**config.mk**
```make
export PLATFORM = ihp-sg13g2
export DESIGN_NAME = scaler_cfg_seq
export DESIGN_NICKNAME = d
export VERILOG_FILES = /design/src/rtl/scaler_cfg_seq.sv
export SDC_FILE = /design/constraint.sdc
export NUM_CORES = 1
export LEC_CHECK = 0
export ABC_CLOCK_PERIOD_IN_PS = 2550
export BUFFER_PORTS_ARGS = -buffer_cell sg13g2_buf_2
export CORE_MARGIN = 20
export CORE_UTILIZATION = 30
export DETAILED_ROUTE_END_ITERATION = 7
export MAX_ROUTING_LAYER = Metal4
export PLACE_DENSITY = 0.53
export SKIP_CTS_REPAIR_TIMING = 1
export SYNTH_ARGS = -nofsm -noshare
export SYNTH_HDL_FRONTEND = slang
export SYNTH_SLANG_ARGS = --single-unit
```
**constraint.sdc**
```tcl
create_clock -name clk -period 2.55 [get_ports clk]
set_clock_uncertainty 0.05 [all_clocks]
set_input_delay 0.3825 -clock clk [delete_from_list [all_inputs] [get_ports clk]]
set_output_delay 0.3825 -clock clk [all_outputs]
set_load 0.05 [all_outputs]
```
**src/rtl/scaler_cfg_seq.sv**
```systemverilog
// scaler_cfg_seq
//   Configuration sequencer for the H and V frac_interp scaler instances.
//   On start it latches the output window size and the interpolator operands,
//   requests the H interpolator and waits for it, then does the same for V.
//   It then derives centring offsets from the anticipated output sizes and
//   publishes a valid configuration.
//
// Parameters
//   bitwidth  width of all pixel/line counts
//   timeout   max cycles to wait for an interpolator ready (>= 2)
//
// Ports
//   clk, reset                     rising-edge clock, synchronous active-high reset
//   start                          pulse: latch sizes, (re)run the sequence
//   src_w, src_h, dst_w, dst_h     input active size / output window size
//   h_num, h_den, h_limit          operands to H interpolator (held stable)
//   h_newfraction                  1-cycle request to H interpolator
//   h_ready, h_limit_out           H interpolator done / anticipated output width
//   v_*                            same set for the V interpolator
//   h_centre_offset                leading blank pixels
//   v_centre_offset                leading blank lines
//   cfg_valid                      offsets and interpolators consistent
//   busy                           sequence in progress
//   err_clamp                      an illegal ratio was forced to 1:1 (sticky)
//   err_timeout                    an interpolator failed to respond (sticky)

module scaler_cfg_seq #(
    parameter int unsigned bitwidth = 10,
    parameter int unsigned timeout  = 4096
) (
    input  logic                clk,
    input  logic                reset,
    input  logic                start,
    input  logic [bitwidth-1:0] src_w,
    input  logic [bitwidth-1:0] src_h,
    input  logic [bitwidth-1:0] dst_w,
    input  logic [bitwidth-1:0] dst_h,
    output logic [bitwidth-1:0] h_num,
    output logic [bitwidth-1:0] h_den,
    output logic [bitwidth-1:0] h_limit,
    output logic                h_newfraction,
    input  logic                h_ready,
    input  logic [bitwidth-1:0] h_limit_out,
    output logic [bitwidth-1:0] v_num,
    output logic [bitwidth-1:0] v_den,
    output logic [bitwidth-1:0] v_limit,
    output logic                v_newfraction,
    input  logic                v_ready,
    input  logic [bitwidth-1:0] v_limit_out,
    output logic [bitwidth-1:0] h_centre_offset,
    output logic [bitwidth-1:0] v_centre_offset,
    output logic                cfg_valid,
    output logic                busy,
    output logic                err_clamp,
    output logic                err_timeout
);

    localparam int unsigned CW = (timeout > 2) ? $clog2(timeout) : 1;
    localparam logic [CW-1:0] TMAX = CW'(timeout - 1);

    typedef enum logic [2:0] {
        IDLE,
        H_REQ,
        H_WAIT,
        V_REQ,
        V_WAIT,
        CENTRE,
        DONE
    } state_t;

    state_t              state_q, state_d;
    logic [CW-1:0]       cnt_q;
    logic [bitwidth-1:0] dst_w_q, dst_h_q;

    logic                h_clamp, v_clamp;
    logic                wait_expired;
    logic [bitwidth-1:0] h_off_d, v_off_d;

    // A zero source or a downscale request cannot be expressed by the
    // interpolator; both fall back to 1:1 over the source extent.
    always_comb begin
        h_clamp = (src_w == '0) || (dst_w < src_w);
        v_clamp = (src_h == '0) || (dst_h < src_h);
    end

    always_comb begin
        h_off_d = '0;
        v_off_d = '0;
        if (dst_w_q >= h_limit_out) h_off_d = (dst_w_q - h_limit_out) >> 1;
        if (dst_h_q >= v_limit_out) v_off_d = (dst_h_q - v_limit_out) >> 1;
    end

    // Ready takes priority over an expiring counter in the same cycle.
    always_comb begin
        wait_expired = 1'b0;
        if (state_q == H_WAIT && !h_ready && cnt_q == TMAX) wait_expired = 1'b1;
        if (state_q == V_WAIT && !v_ready && cnt_q == TMAX) wait_expired = 1'b1;
    end

    always_comb begin
        state_d = state_q;
        if (start) begin
            state_d = H_REQ;
        end else begin
            unique case (state_q)
                IDLE:   state_d = IDLE;
                H_REQ:  state_d = H_WAIT;
                H_WAIT: begin
                    if (h_ready)           state_d = V_REQ;
                    else if (wait_expired) state_d = IDLE;
                end
                V_REQ:  state_d = V_WAIT;
                V_WAIT: begin
                    if (v_ready)           state_d = CENTRE;
                    else if (wait_expired) state_d = IDLE;
                end
                CENTRE: state_d = DONE;
                DONE:   state_d = DONE;
                default: state_d = IDLE;
            endcase
        end
    end

    always_comb begin
        h_newfraction = (state_q == H_REQ);
        v_newfraction = (state_q == V_REQ);
        cfg_valid     = (state_q == DONE);
        busy          = (state_q != IDLE) && (state_q != DONE);
    end

    always_ff @(posedge clk) begin
        if (reset) begin
            state_q         <= IDLE;
            cnt_q           <= '0;
            dst_w_q         <= '0;
            dst_h_q         <= '0;
            h_num           <= '0;
            h_den           <= '0;
            h_limit         <= '0;
            v_num           <= '0;
            v_den           <= '0;
            v_limit         <= '0;
            h_centre_offset <= '0;
            v_centre_offset <= '0;
            err_clamp       <= 1'b0;
            err_timeout     <= 1'b0;
        end else begin
            state_q <= state_d;

            if (state_q == H_WAIT || state_q == V_WAIT) cnt_q <= cnt_q + 1'b1;
            else                                         cnt_q <= '0;

            if (start) begin
                dst_w_q     <= dst_w;
                dst_h_q     <= dst_h;
                h_num       <= h_clamp ? bitwidth'(1) : dst_w;
                h_den       <= h_clamp ? bitwidth'(1) : src_w;
                h_limit     <= src_w;
                v_num       <= v_clamp ? bitwidth'(1) : dst_h;
                v_den       <= v_clamp ? bitwidth'(1) : src_h;
                v_limit     <= src_h;
                err_clamp   <= h_clamp | v_clamp;
                err_timeout <= 1'b0;
            end else begin
                if (wait_expired) err_timeout <= 1'b1;
                if (state_q == CENTRE) begin
                    h_centre_offset <= h_off_d;
                    v_centre_offset <= v_off_d;
                end
            end
        end
    end

endmodule

```
* After elaboration in Yosys (flattened, before gate mapping)
Index checks and enable logic that the tools add are counted.
Cells by class: add/sub/neg operators 3, magnitude comparators 4, eq/ne operators 8, muxes and demuxes 13, bitwise operators 3, reductions and logical operators 17
Operators by type and width (count):
- two-way mux 10 bit | 4
- greater-or-equal comparator 10 bit | 2
- logical NOT 10 bit | 2
- < comparator 10 bit | 2
- subtractor 10 bit | 2
- two-way mux 9 bit | 2
- case mux 3 bit (5 select lines) | 1
- adder 12 x 1 -> 12 bit (second input constant) | 1
- equality test 12 bit (second input constant) | 1
- equality test 3 bit (second input constant) | 3
- two-way mux 3 bit | 3
- equality test 3 x 2 -> 1 bit (second input constant) | 2
- OR reduction 2 bit | 3
- logical AND 1 bit | 5
- equality test 3 x 1 -> 1 bit (second input constant) | 1
- logical OR 1 bit | 3
- two-way mux 1 bit | 3
- != test 3 bit (second input constant) | 1
- nonzero test 3 bit | 1
- logical NOT 1 bit | 2
- NOT 1 bit | 2
- AND reduction 2 bit | 1
- bitwise OR 1 bit | 1
Storage, ports and cells: register bits 117, bits of input ports 65, output and inout bits 86, word-level logic and storage cells 63

* Depth between registers and ports, before layout
Gate-level depths: netlist of the first run.
depth after elaboration 9, mapped depth 9, gate-level depth less buffers 7

* Worst setup path after synthesis of the first run
OpenSTA, ideal clock, no wires.
path type input -> register, from input port h_limit_out[1], to register h_centre_offset[4], setup time 0.124 ns, data arrival time 1.349 ns, data required time 2.376 ns, slack 1.027 ns, cell stages on the path 8, path buffers 1, cell sequence nand2b_2 > a21oi_1 > a21o_1 > nand3_1 > a221oi_1 > buf_4 > nand3b_1 > a21oi_2
On the way: word-level cells in the longest chain between the ends 2, elaborated cells between the ends (all ways) 3, those cells by class add/sub (1); order compare (1); mux (1)
Ends and longest elaborated chain:
- start, declared | RTL line 43 | input logic [bitwidth-1:0] h_limit_out,
- subtractor 10 bit / greater-or-equal comparator 10 bit (equally long branches) | RTL line 89 | if (dst_w_q >= h_limit_out) h_off_d = (dst_w_q - h_limit_out) >> 1;
- two-way mux 9 bit * | RTL line 89
- end signal, assigned | RTL line 167 | h_centre_offset <= h_off_d;
- end, declared | RTL line 50 | output logic [bitwidth-1:0] h_centre_offset,
Every way passes the cells marked *; elsewhere a longest branch is shown, timed or not. A chain may end at the register's enable or synchronous reset.

* Worst setup path in the final report of the first run
from register dst_w_q[2], to register h_centre_offset[4]
On the way: word-level cells in the longest chain between the ends 2, elaborated cells between the ends (all ways) 3, those cells by class add/sub (1); order compare (1); mux (1)
Ends and longest elaborated chain:
- start, declared | RTL line 73 | logic [bitwidth-1:0] dst_w_q, dst_h_q;
- start signal, assigned | RTL line 154 | dst_w_q <= dst_w;
- subtractor 10 bit / greater-or-equal comparator 10 bit (equally long branches) | RTL line 89
- two-way mux 9 bit * | RTL line 89
Marks and branches as above.

==> impl_metrics.env, run 1 <==
export IMPL_place_area_sq_um=13490
export IMPL_fmax_mhz=555.8
export IMPL_clkLatencyLatePin_ns=0.37
export IMPL_cp_required_ns=2.74
export IMPL_fin_nets=1121
export IMPL_clock_sinks=115
export IMPL_dr_wl_metal3_um=12750
export IMPL_netlist_area_sq_um=11360
export IMPL_dieArea_sq_um=55030
export IMPL_clkTransAtPathRegs_ns=0.03
export IMPL_drtAntennaViolNets=0
export IMPL_coreArea_sq_um=36740
export IMPL_violations="max-fanout violations"
export IMPL_routed_via_density=5.310
export IMPL_finalPower_mw=5.641
export IMPL_slew_headroom=0.7747
export IMPL_syn_avg_cell_area_sq_um=15.29
export IMPL_top_usage_layer="Metal2"
export IMPL_period_share=0.7056
export IMPL_grt_overflow=0
export IMPL_n_antenna_cell=0
export IMPL_htreeDepth=5
export IMPL_clockRootBuffer="buf_8"
export IMPL_period_needed_ns=1.799
export IMPL_irDropWorstVdd_v=0.004055
export IMPL_row_count=50
export IMPL_grt_usage=0.09148
export IMPL_powerDensity_nw_per_um2=374.3
export IMPL_fp_dieH_um=234.6
export IMPL_reg2reg_slack_ns=0.75
export IMPL_final_area_sq_um=15070
export IMPL_ys_warn_count=1
export IMPL_startpoint_type="flop"
export IMPL_die_x_um=234.6
export IMPL_metal3_usage=0.1121
export IMPL_taps=0
export IMPL_drv_slew=0
export IMPL_grt_pass1_vias=6131
export IMPL_layout_setup_ws_ns=0.7508
export IMPL_place_detailed_hpwl_um=21830
export IMPL_wl_metal2_um=14120
export IMPL_final_cells=1067
export IMPL_drt_iter0_markers=137
export IMPL_drc_errors=0
export IMPL_path_class="flop to flop"
export IMPL_hold_viol_final=0
export IMPL_worst_setup_path_end_kind="flop"
export IMPL_io_buffers=148
export IMPL_whs_path_depth=3
export IMPL_crit_fanout=7
export IMPL_grt_util_metal2=0.1565
export IMPL_wl_per_cell_um=25.51
export IMPL_wl_metal4_um=346
export IMPL_rsz0062_at_grt="false"
export IMPL_via_count=5666
export IMPL_dpl_worst_slack_ns=0.4918
export IMPL_grt_pass1_wl_um=41340
export IMPL_fin_hold_ws_ns=0.1603
export IMPL_whs_endpoint="v_num[1]$_SDFFE_PP0P_"
export IMPL_placedCellCount=1005
export IMPL_tns_ns=0
export IMPL_worstReg2RegStart="dst_w_q[2]$_SDFFE_PP0P_"
export IMPL_setup_viol=0
export IMPL_initial_utilization=0.3092
export IMPL_outcome="finished with violations"
export IMPL_antenna_found_initial=0
export IMPL_syn_inst=743
export IMPL_worstMarginPinSlew_ns=0.5650
export IMPL_postRouteWirelength_um=27220
export IMPL_tritoncts="done"
export IMPL_syn2layout_area_growth_pct=32.65
export IMPL_max_cap_violations=0
export IMPL_ys_seq_elements=115
export IMPL_reg2reg_depth=7
export IMPL_cp_data_arrival_time_ns=1.99
export IMPL_drive_above_1_share=0.1978
export IMPL_r2r_end="h_centre_offset[4]$_SDFFE_PP0P_"
export IMPL_grt_max_degree=17
export IMPL_metal4_usage=0
export IMPL_final_util=0.4101
export IMPL_ys_types=39
export IMPL_ys_seq_area_frac=0.4959
export IMPL_leakagePower_nw=1424
export IMPL_place_gp_congestion=0.6496
export IMPL_first_pass_iters=4
export IMPL_cts_buffers=49
export IMPL_hold_start="dst_h[1]"
export IMPL_fanout_violations=1
export IMPL_clockBufferDepth=3
export IMPL_design_portCount=151
export IMPL_min_path_type="primary input to flop"
-- final cells by class --
type,instances,area [sq um]
Fill cell,2373,21670
Sequential cell,115,5634
Multi-Input combinational cell,546,5158
Timing Repair Buffer,187,1629
Clock buffer,49,1504
Tie cell,117,849.1
Inverter,40,223.2
Clock inverter,13,70.76
-- where the power goes --
| part | switching, mW | internal (mW) |
|---|---|---|
| clock network | 0.747 | 1.87 |
| registers | 0.0300 | 2.53 |
| logic | 0.300 | 0.165 |
-- cells by family (layout without fill, tap and decap cells) --
| kind of cell | count (synthesis) | in the layout | synth area share |
|---|---|---|---|
| and+or+nand+nor | 340 | 340 | 0.2573 |
| AOI/OAI and AO/OA | 171 | 171 | 0.1514 |
| DFF | 115 | 115 | 0.4959 |
| buffers and inverters | 80 | 289 | 0.04872 |
| xor gates and xnor gates | 33 | 33 | 0.04217 |
| other | 2 | 117 | 0.001278 |
| muxes | 2 | 2 | 0.003194 |
-- metal layers --
metal	vias up	share of wire
Metal3	55	0.47
Metal4	0	0.013
Metal5	-	0
Metal1	3084	-
Metal2	2527	0.52
-- synthesized netlist by cell type --
cell,n,share of area
a221oi_1,13,0.017
nand3_1,13,0.010
o21ai_1,61,0.049
nor2_2,1,0.00096
nand2b_1,69,0.055
mux2_1,2,0.0032
a21oi_2,3,0.0038
a22oi_1,9,0.0086
and4_2,1,0.0014
nor2_1,46,0.029
or4_1,2,0.0026
or3_1,3,0.0034
buf_8,1,0.0021
dfrbpq_1,115,0.50
a21oi_1,67,0.054
nand2b_2,1,0.0013
or2_1,3,0.0024
buf_2,5,0.0040
xnor2_1,19,0.024
xor2_1,14,0.018
buf_1,32,0.020
and2_1,16,0.013
nor2b_2,2,0.0022
tielo,1,0.00064
inv_4,1,0.00096
nand3b_1,5,0.0056
nor3_2,2,0.0029
nor3_1,14,0.011
and3_1,1,0.0011
a21o_1,18,0.020
inv_1,39,0.019
nand2_1,108,0.069
tiehi,1,0.00064
nand4_1,3,0.0029
buf_4,2,0.0026
nand2_2,1,0.00096
nor4_1,8,0.0077
nor2b_1,38,0.030
and4_1,3,0.0038
-- registers in the layout (all words and copies together) (netlist names) --
signal,flops
err_clamp,1
v_num,10
state_q,3
h_den,10
v_limit,10
v_den,10
dst_h_q,10
h_centre_offset,9
dst_w_q,10
v_centre_offset,9
h_num,10
err_timeout,1
cnt_q,12
h_limit,10
-- layout by cell type, fill, tap and decap left out, drive strengths merged --
| cell | count |
|---|---|
| nand4 | 3 |
| a21oi | 70 |
| xnor2 | 19 |
| tielo | 2 |
| mux2 | 2 |
| nor2b | 40 |
| nor3 | 16 |
| or2 | 3 |
| tiehi | 115 |
| buf | 236 |
| a21o | 18 |
| and4 | 4 |
| a22oi | 9 |
| dfrbpq | 115 |
| nand2 | 109 |
| nor4 | 8 |
| nand3b | 5 |
| or3 | 3 |
| nor2 | 47 |
| xor2 | 14 |
| a221oi | 13 |
| and3 | 1 |
| inv | 53 |
| nand2b | 70 |
| or4 | 2 |
| nand3 | 13 |
| o21ai | 61 |
| and2 | 16 |
-- worst max-delay path, cell delays in order, from the launching register on --
cell,delay (ns)
dfrbpq_1,0.24
inv_1,0.06
a221oi_1,0.23
nand2b_1,0.14
nand3_1,0.16
a221oi_1,0.52
nand3b_1,0.20
a21oi_2,0.08
-- worst max-delay path by stage --
stage / depth (start not counted) / endpoint / slack, ns / startpoint
6_report: 7 / h_centre_offset[4]$_SDFFE_PP0P_ / 0.75 / dst_w_q[2]$_SDFFE_PP0P_
5_1_grt: 7 / h_centre_offset[5]$_SDFFE_PP0P_ / 0.54 / dst_w_q[1]$_SDFFE_PP0P_
4_1_cts: 7 / h_centre_offset[4]$_SDFFE_PP0P_ / 0.74 / dst_w_q[1]$_SDFFE_PP0P_
3_5_place_dp: 8 / h_centre_offset[4]$_SDFFE_PP0P_ / 0.49 / h_limit_out[1]
3_3_place_gp: 8 / h_centre_offset[4]$_SDFFE_PP0P_ / 0.51 / h_limit_out[1]
2_1_floorplan: 8 / h_centre_offset[4]$_SDFFE_PP0P_ / 1.03 / h_limit_out[1]
Power figures use the tool's default switching activity.
==> run 2: changes to the inputs <==
Settings changed: ABC_AREA from default to 1, ABC_CLOCK_PERIOD_IN_PS 2550 to 1550, PLACE_DENSITY 0.53 to 0.56.
Clock period 2.55 ns to 1.55 ns, I/O delays scaled along.
==> run 2 against run 1 <==
Effect of this change: the flow still finishes with violations (max-fanout violations); register-to-register slack got worse by 0.71 ns; sequential share of layout area grew 0.82 points; highest routed layer unchanged; power rose by 64%; sequential power up 64%; largest power group unchanged; maximum frequency increased by 19%; via count is 6.7% lower.
==> impl_metrics.env, run 2 <==
export IMPL_outcome="finished with violations"
export IMPL_violations="max-fanout violations"
export IMPL_max_flop_register="cnt_q"
export IMPL_clockBufferDepth=3
export IMPL_fin_nets=1132
export IMPL_ys_seq_area_frac=0.5422
export IMPL_finalPower_mw=9.235
export IMPL_wl_per_cell_um=23.48
export IMPL_via_count=5286
export IMPL_htreeDepth=5
export IMPL_period_needed_ns=1.508
export IMPL_powerDensity_nw_per_um2=625.3
export IMPL_postRouteWirelength_um=25310
export IMPL_fp_dieH_um=226.1
export IMPL_dieArea_sq_um=51130
export IMPL_irDropWorstVdd_v=0.01406
export IMPL_min_path_type="primary input to flop"
export IMPL_ys_types=31
export IMPL_yosysMostFrequentCell="nand2_1"
export IMPL_hold_viol_final=0
export IMPL_max_cap_violations=0
export IMPL_reg2reg_depth=17
export IMPL_layout_commonest_cell="buf_2"
export IMPL_path_class="flop to flop"
export IMPL_largest_reg_flops=12
export IMPL_ys_warn_count=1
export IMPL_tritoncts="done"
export IMPL_syn_inst=686
export IMPL_drv_slew=0
export IMPL_slew_headroom=0.8848
export IMPL_clkTransAtPathRegs_ns=0.02
export IMPL_io_buffers=148
export IMPL_grt_pass1_wl_um=37390
export IMPL_dpl_worst_slack_ns=-0.09265
export IMPL_routed_via_density=4.904
export IMPL_ys_top_cells_by_count="nand2_1 (120), dfrbpq_1 (115), inv_1 (79), o21ai_1 (77), nor2_1 (54)"
export IMPL_metal3_usage=0.1096
export IMPL_place_detailed_hpwl_um=20390
export IMPL_yosysTopAreaCell="dfrbpq_1"
export IMPL_worst_setup_path_end_kind="flop"
export IMPL_drt_iter0_markers=201
export IMPL_worstMarginPinSlew_ns=0.2889
export IMPL_grt_overflow=0
export IMPL_cp_data_arrival_time_ns=1.70
export IMPL_netlist_area_sq_um=10390
export IMPL_syn2layout_area_growth_pct=42.13
export IMPL_synth_ff_type="dfrbpq_1"
export IMPL_layout_setup_ws_ns=0.04166
export IMPL_mostFrequentLayoutCells="buf_2 (155), tiehi (115), nand2_1 (111)"
export IMPL_place_gp_congestion=0.6392
export IMPL_cts_buffers=49
export IMPL_cp_required_ns=1.74
export IMPL_startpoint_type="flop"
export IMPL_clkLatencyLatePin_ns=0.37
export IMPL_syn_avg_cell_area_sq_um=15.15
export IMPL_coreArea_sq_um=33700
export IMPL_rsz0062_at_grt="true"
export IMPL_drc_errors=0
export IMPL_row_count=48
export IMPL_metal4_usage=0
export IMPL_setup_viol=0
export IMPL_final_cells=1078
export IMPL_clockRootBuffer="buf_8"
export IMPL_grt_max_degree=17
export IMPL_tns_ns=0
export IMPL_fin_hold_ws_ns=0.01918
export IMPL_grt_util_metal2=0.1586
export IMPL_top_usage_layer="Metal2"
export IMPL_design_portCount=151
export IMPL_taps=0
export IMPL_synthTopCellsByArea="dfrbpq_1 (54%), nand2_1 (8.4%), o21ai_1 (6.7%)"
export IMPL_period_share=0.9731
export IMPL_grt_usage=0.09116
export IMPL_fanout_violations=1
export IMPL_n_antenna_cell=0
export IMPL_die_x_um=226.1
export IMPL_antenna_found_initial=0
export IMPL_drtAntennaViolNets=0
export IMPL_placedCellCount=997
export IMPL_clock_sinks=115
export IMPL_initial_utilization=0.3083
export IMPL_grt_pass1_vias=5555
export IMPL_synth_top_area_frac=0.5422
export IMPL_crit_fanout=7
export IMPL_fmax_mhz=663.0
export IMPL_whs_path_depth=3
export IMPL_first_pass_iters=4
export IMPL_drive_above_1_share=0.2514
export IMPL_ys_seq_elements=115
export IMPL_leakagePower_nw=1254
## run 2: cell count changes after synthesis, sizes merged, moves of 14 or more
cell,delta
and2,-14
inv,+53
nand3,+20
nand2,+33
o21ai,+16
nor2b,-32
a21oi,-36
nand2b,-52
## run 2: final timing paths
| check | start | end | slack, ns |
|---|---|---|---|
| setup / recovery | dst_h_q[1]$_SDFFE_PP0P_ | v_centre_offset[1]$_SDFFE_PP0P_ | 0.04 |
| setup reg to reg | dst_h_q[1]$_SDFFE_PP0P_ | v_centre_offset[1]$_SDFFE_PP0P_ | 0.04 |
| hold / removal | dst_h[0] | dst_h_q[0]$_SDFFE_PP0P_ | 0.02 |
| hold reg to reg | cnt_q[0]$_SDFF_PP0_ | cnt_q[0]$_SDFF_PP0_ | 0.21 |
## run 2: logic make-up (layout without fill, tap and decap cells)
family / after synthesis / count (layout) / synth area share
compound gates: 135 / 135 / 0.1245
xor+xnor: 16 / 16 / 0.02235
buf+inv: 121 / 398 / 0.07317
flops: 115 / 115 / 0.5422
other cells: 2 / 117 / 0.001397
simple gates: 297 / 297 / 0.2364
## run 2: cell type report
type                    count  area [sq um]
inverters                  93         538.9
fillers                  2138         18940
repair buffers            243          2136
multi-input cells         448          4028
tie cells                 117         849.1
clock buffers              49          1504
clock inverters            13         70.76
flip-flops and latches    115          5643
## run 2: power by group
| group | switching [mW] | total, mW | internal (mW) |
|---|---|---|---|
| logic | 0.482 | 0.745 | 0.263 |
| registers | 0.0435 | 4.21 | 4.16 |
| clock network | 1.21 | 4.28 | 3.08 |
## run 2: routing by layer
layer / wire, um / part of all wire
Metal2: 13250 / 0.52
Metal3: 11480 / 0.45
Metal4: 586 / 0.023
Metal5: 0 / 0
## run 2: critical path, cell delays in order, from the launching register on
cell,delay [ns]
dfrbpq_2,0.20
nor2_2,0.04
o21ai_1,0.14
nand2_2,0.07
nand2_2,0.04
nand2_2,0.05
nand2_2,0.04
nand2_2,0.05
nand2_2,0.04
nand2_2,0.05
nand2_2,0.04
nand2_2,0.04
nand3_1,0.05
nand3_1,0.10
nand3_1,0.08
buf_4,0.12
nand3_1,0.08
a21oi_1,0.08
## run 2: through the flow
stage               utilization  cell area (sq um)
floorplan                     -              11230
global placement         0.3855              12990
detailed placement       0.3855              12990
CTS                      0.4322              14570
global route             0.4382              14770
finish                   0.4382              14770
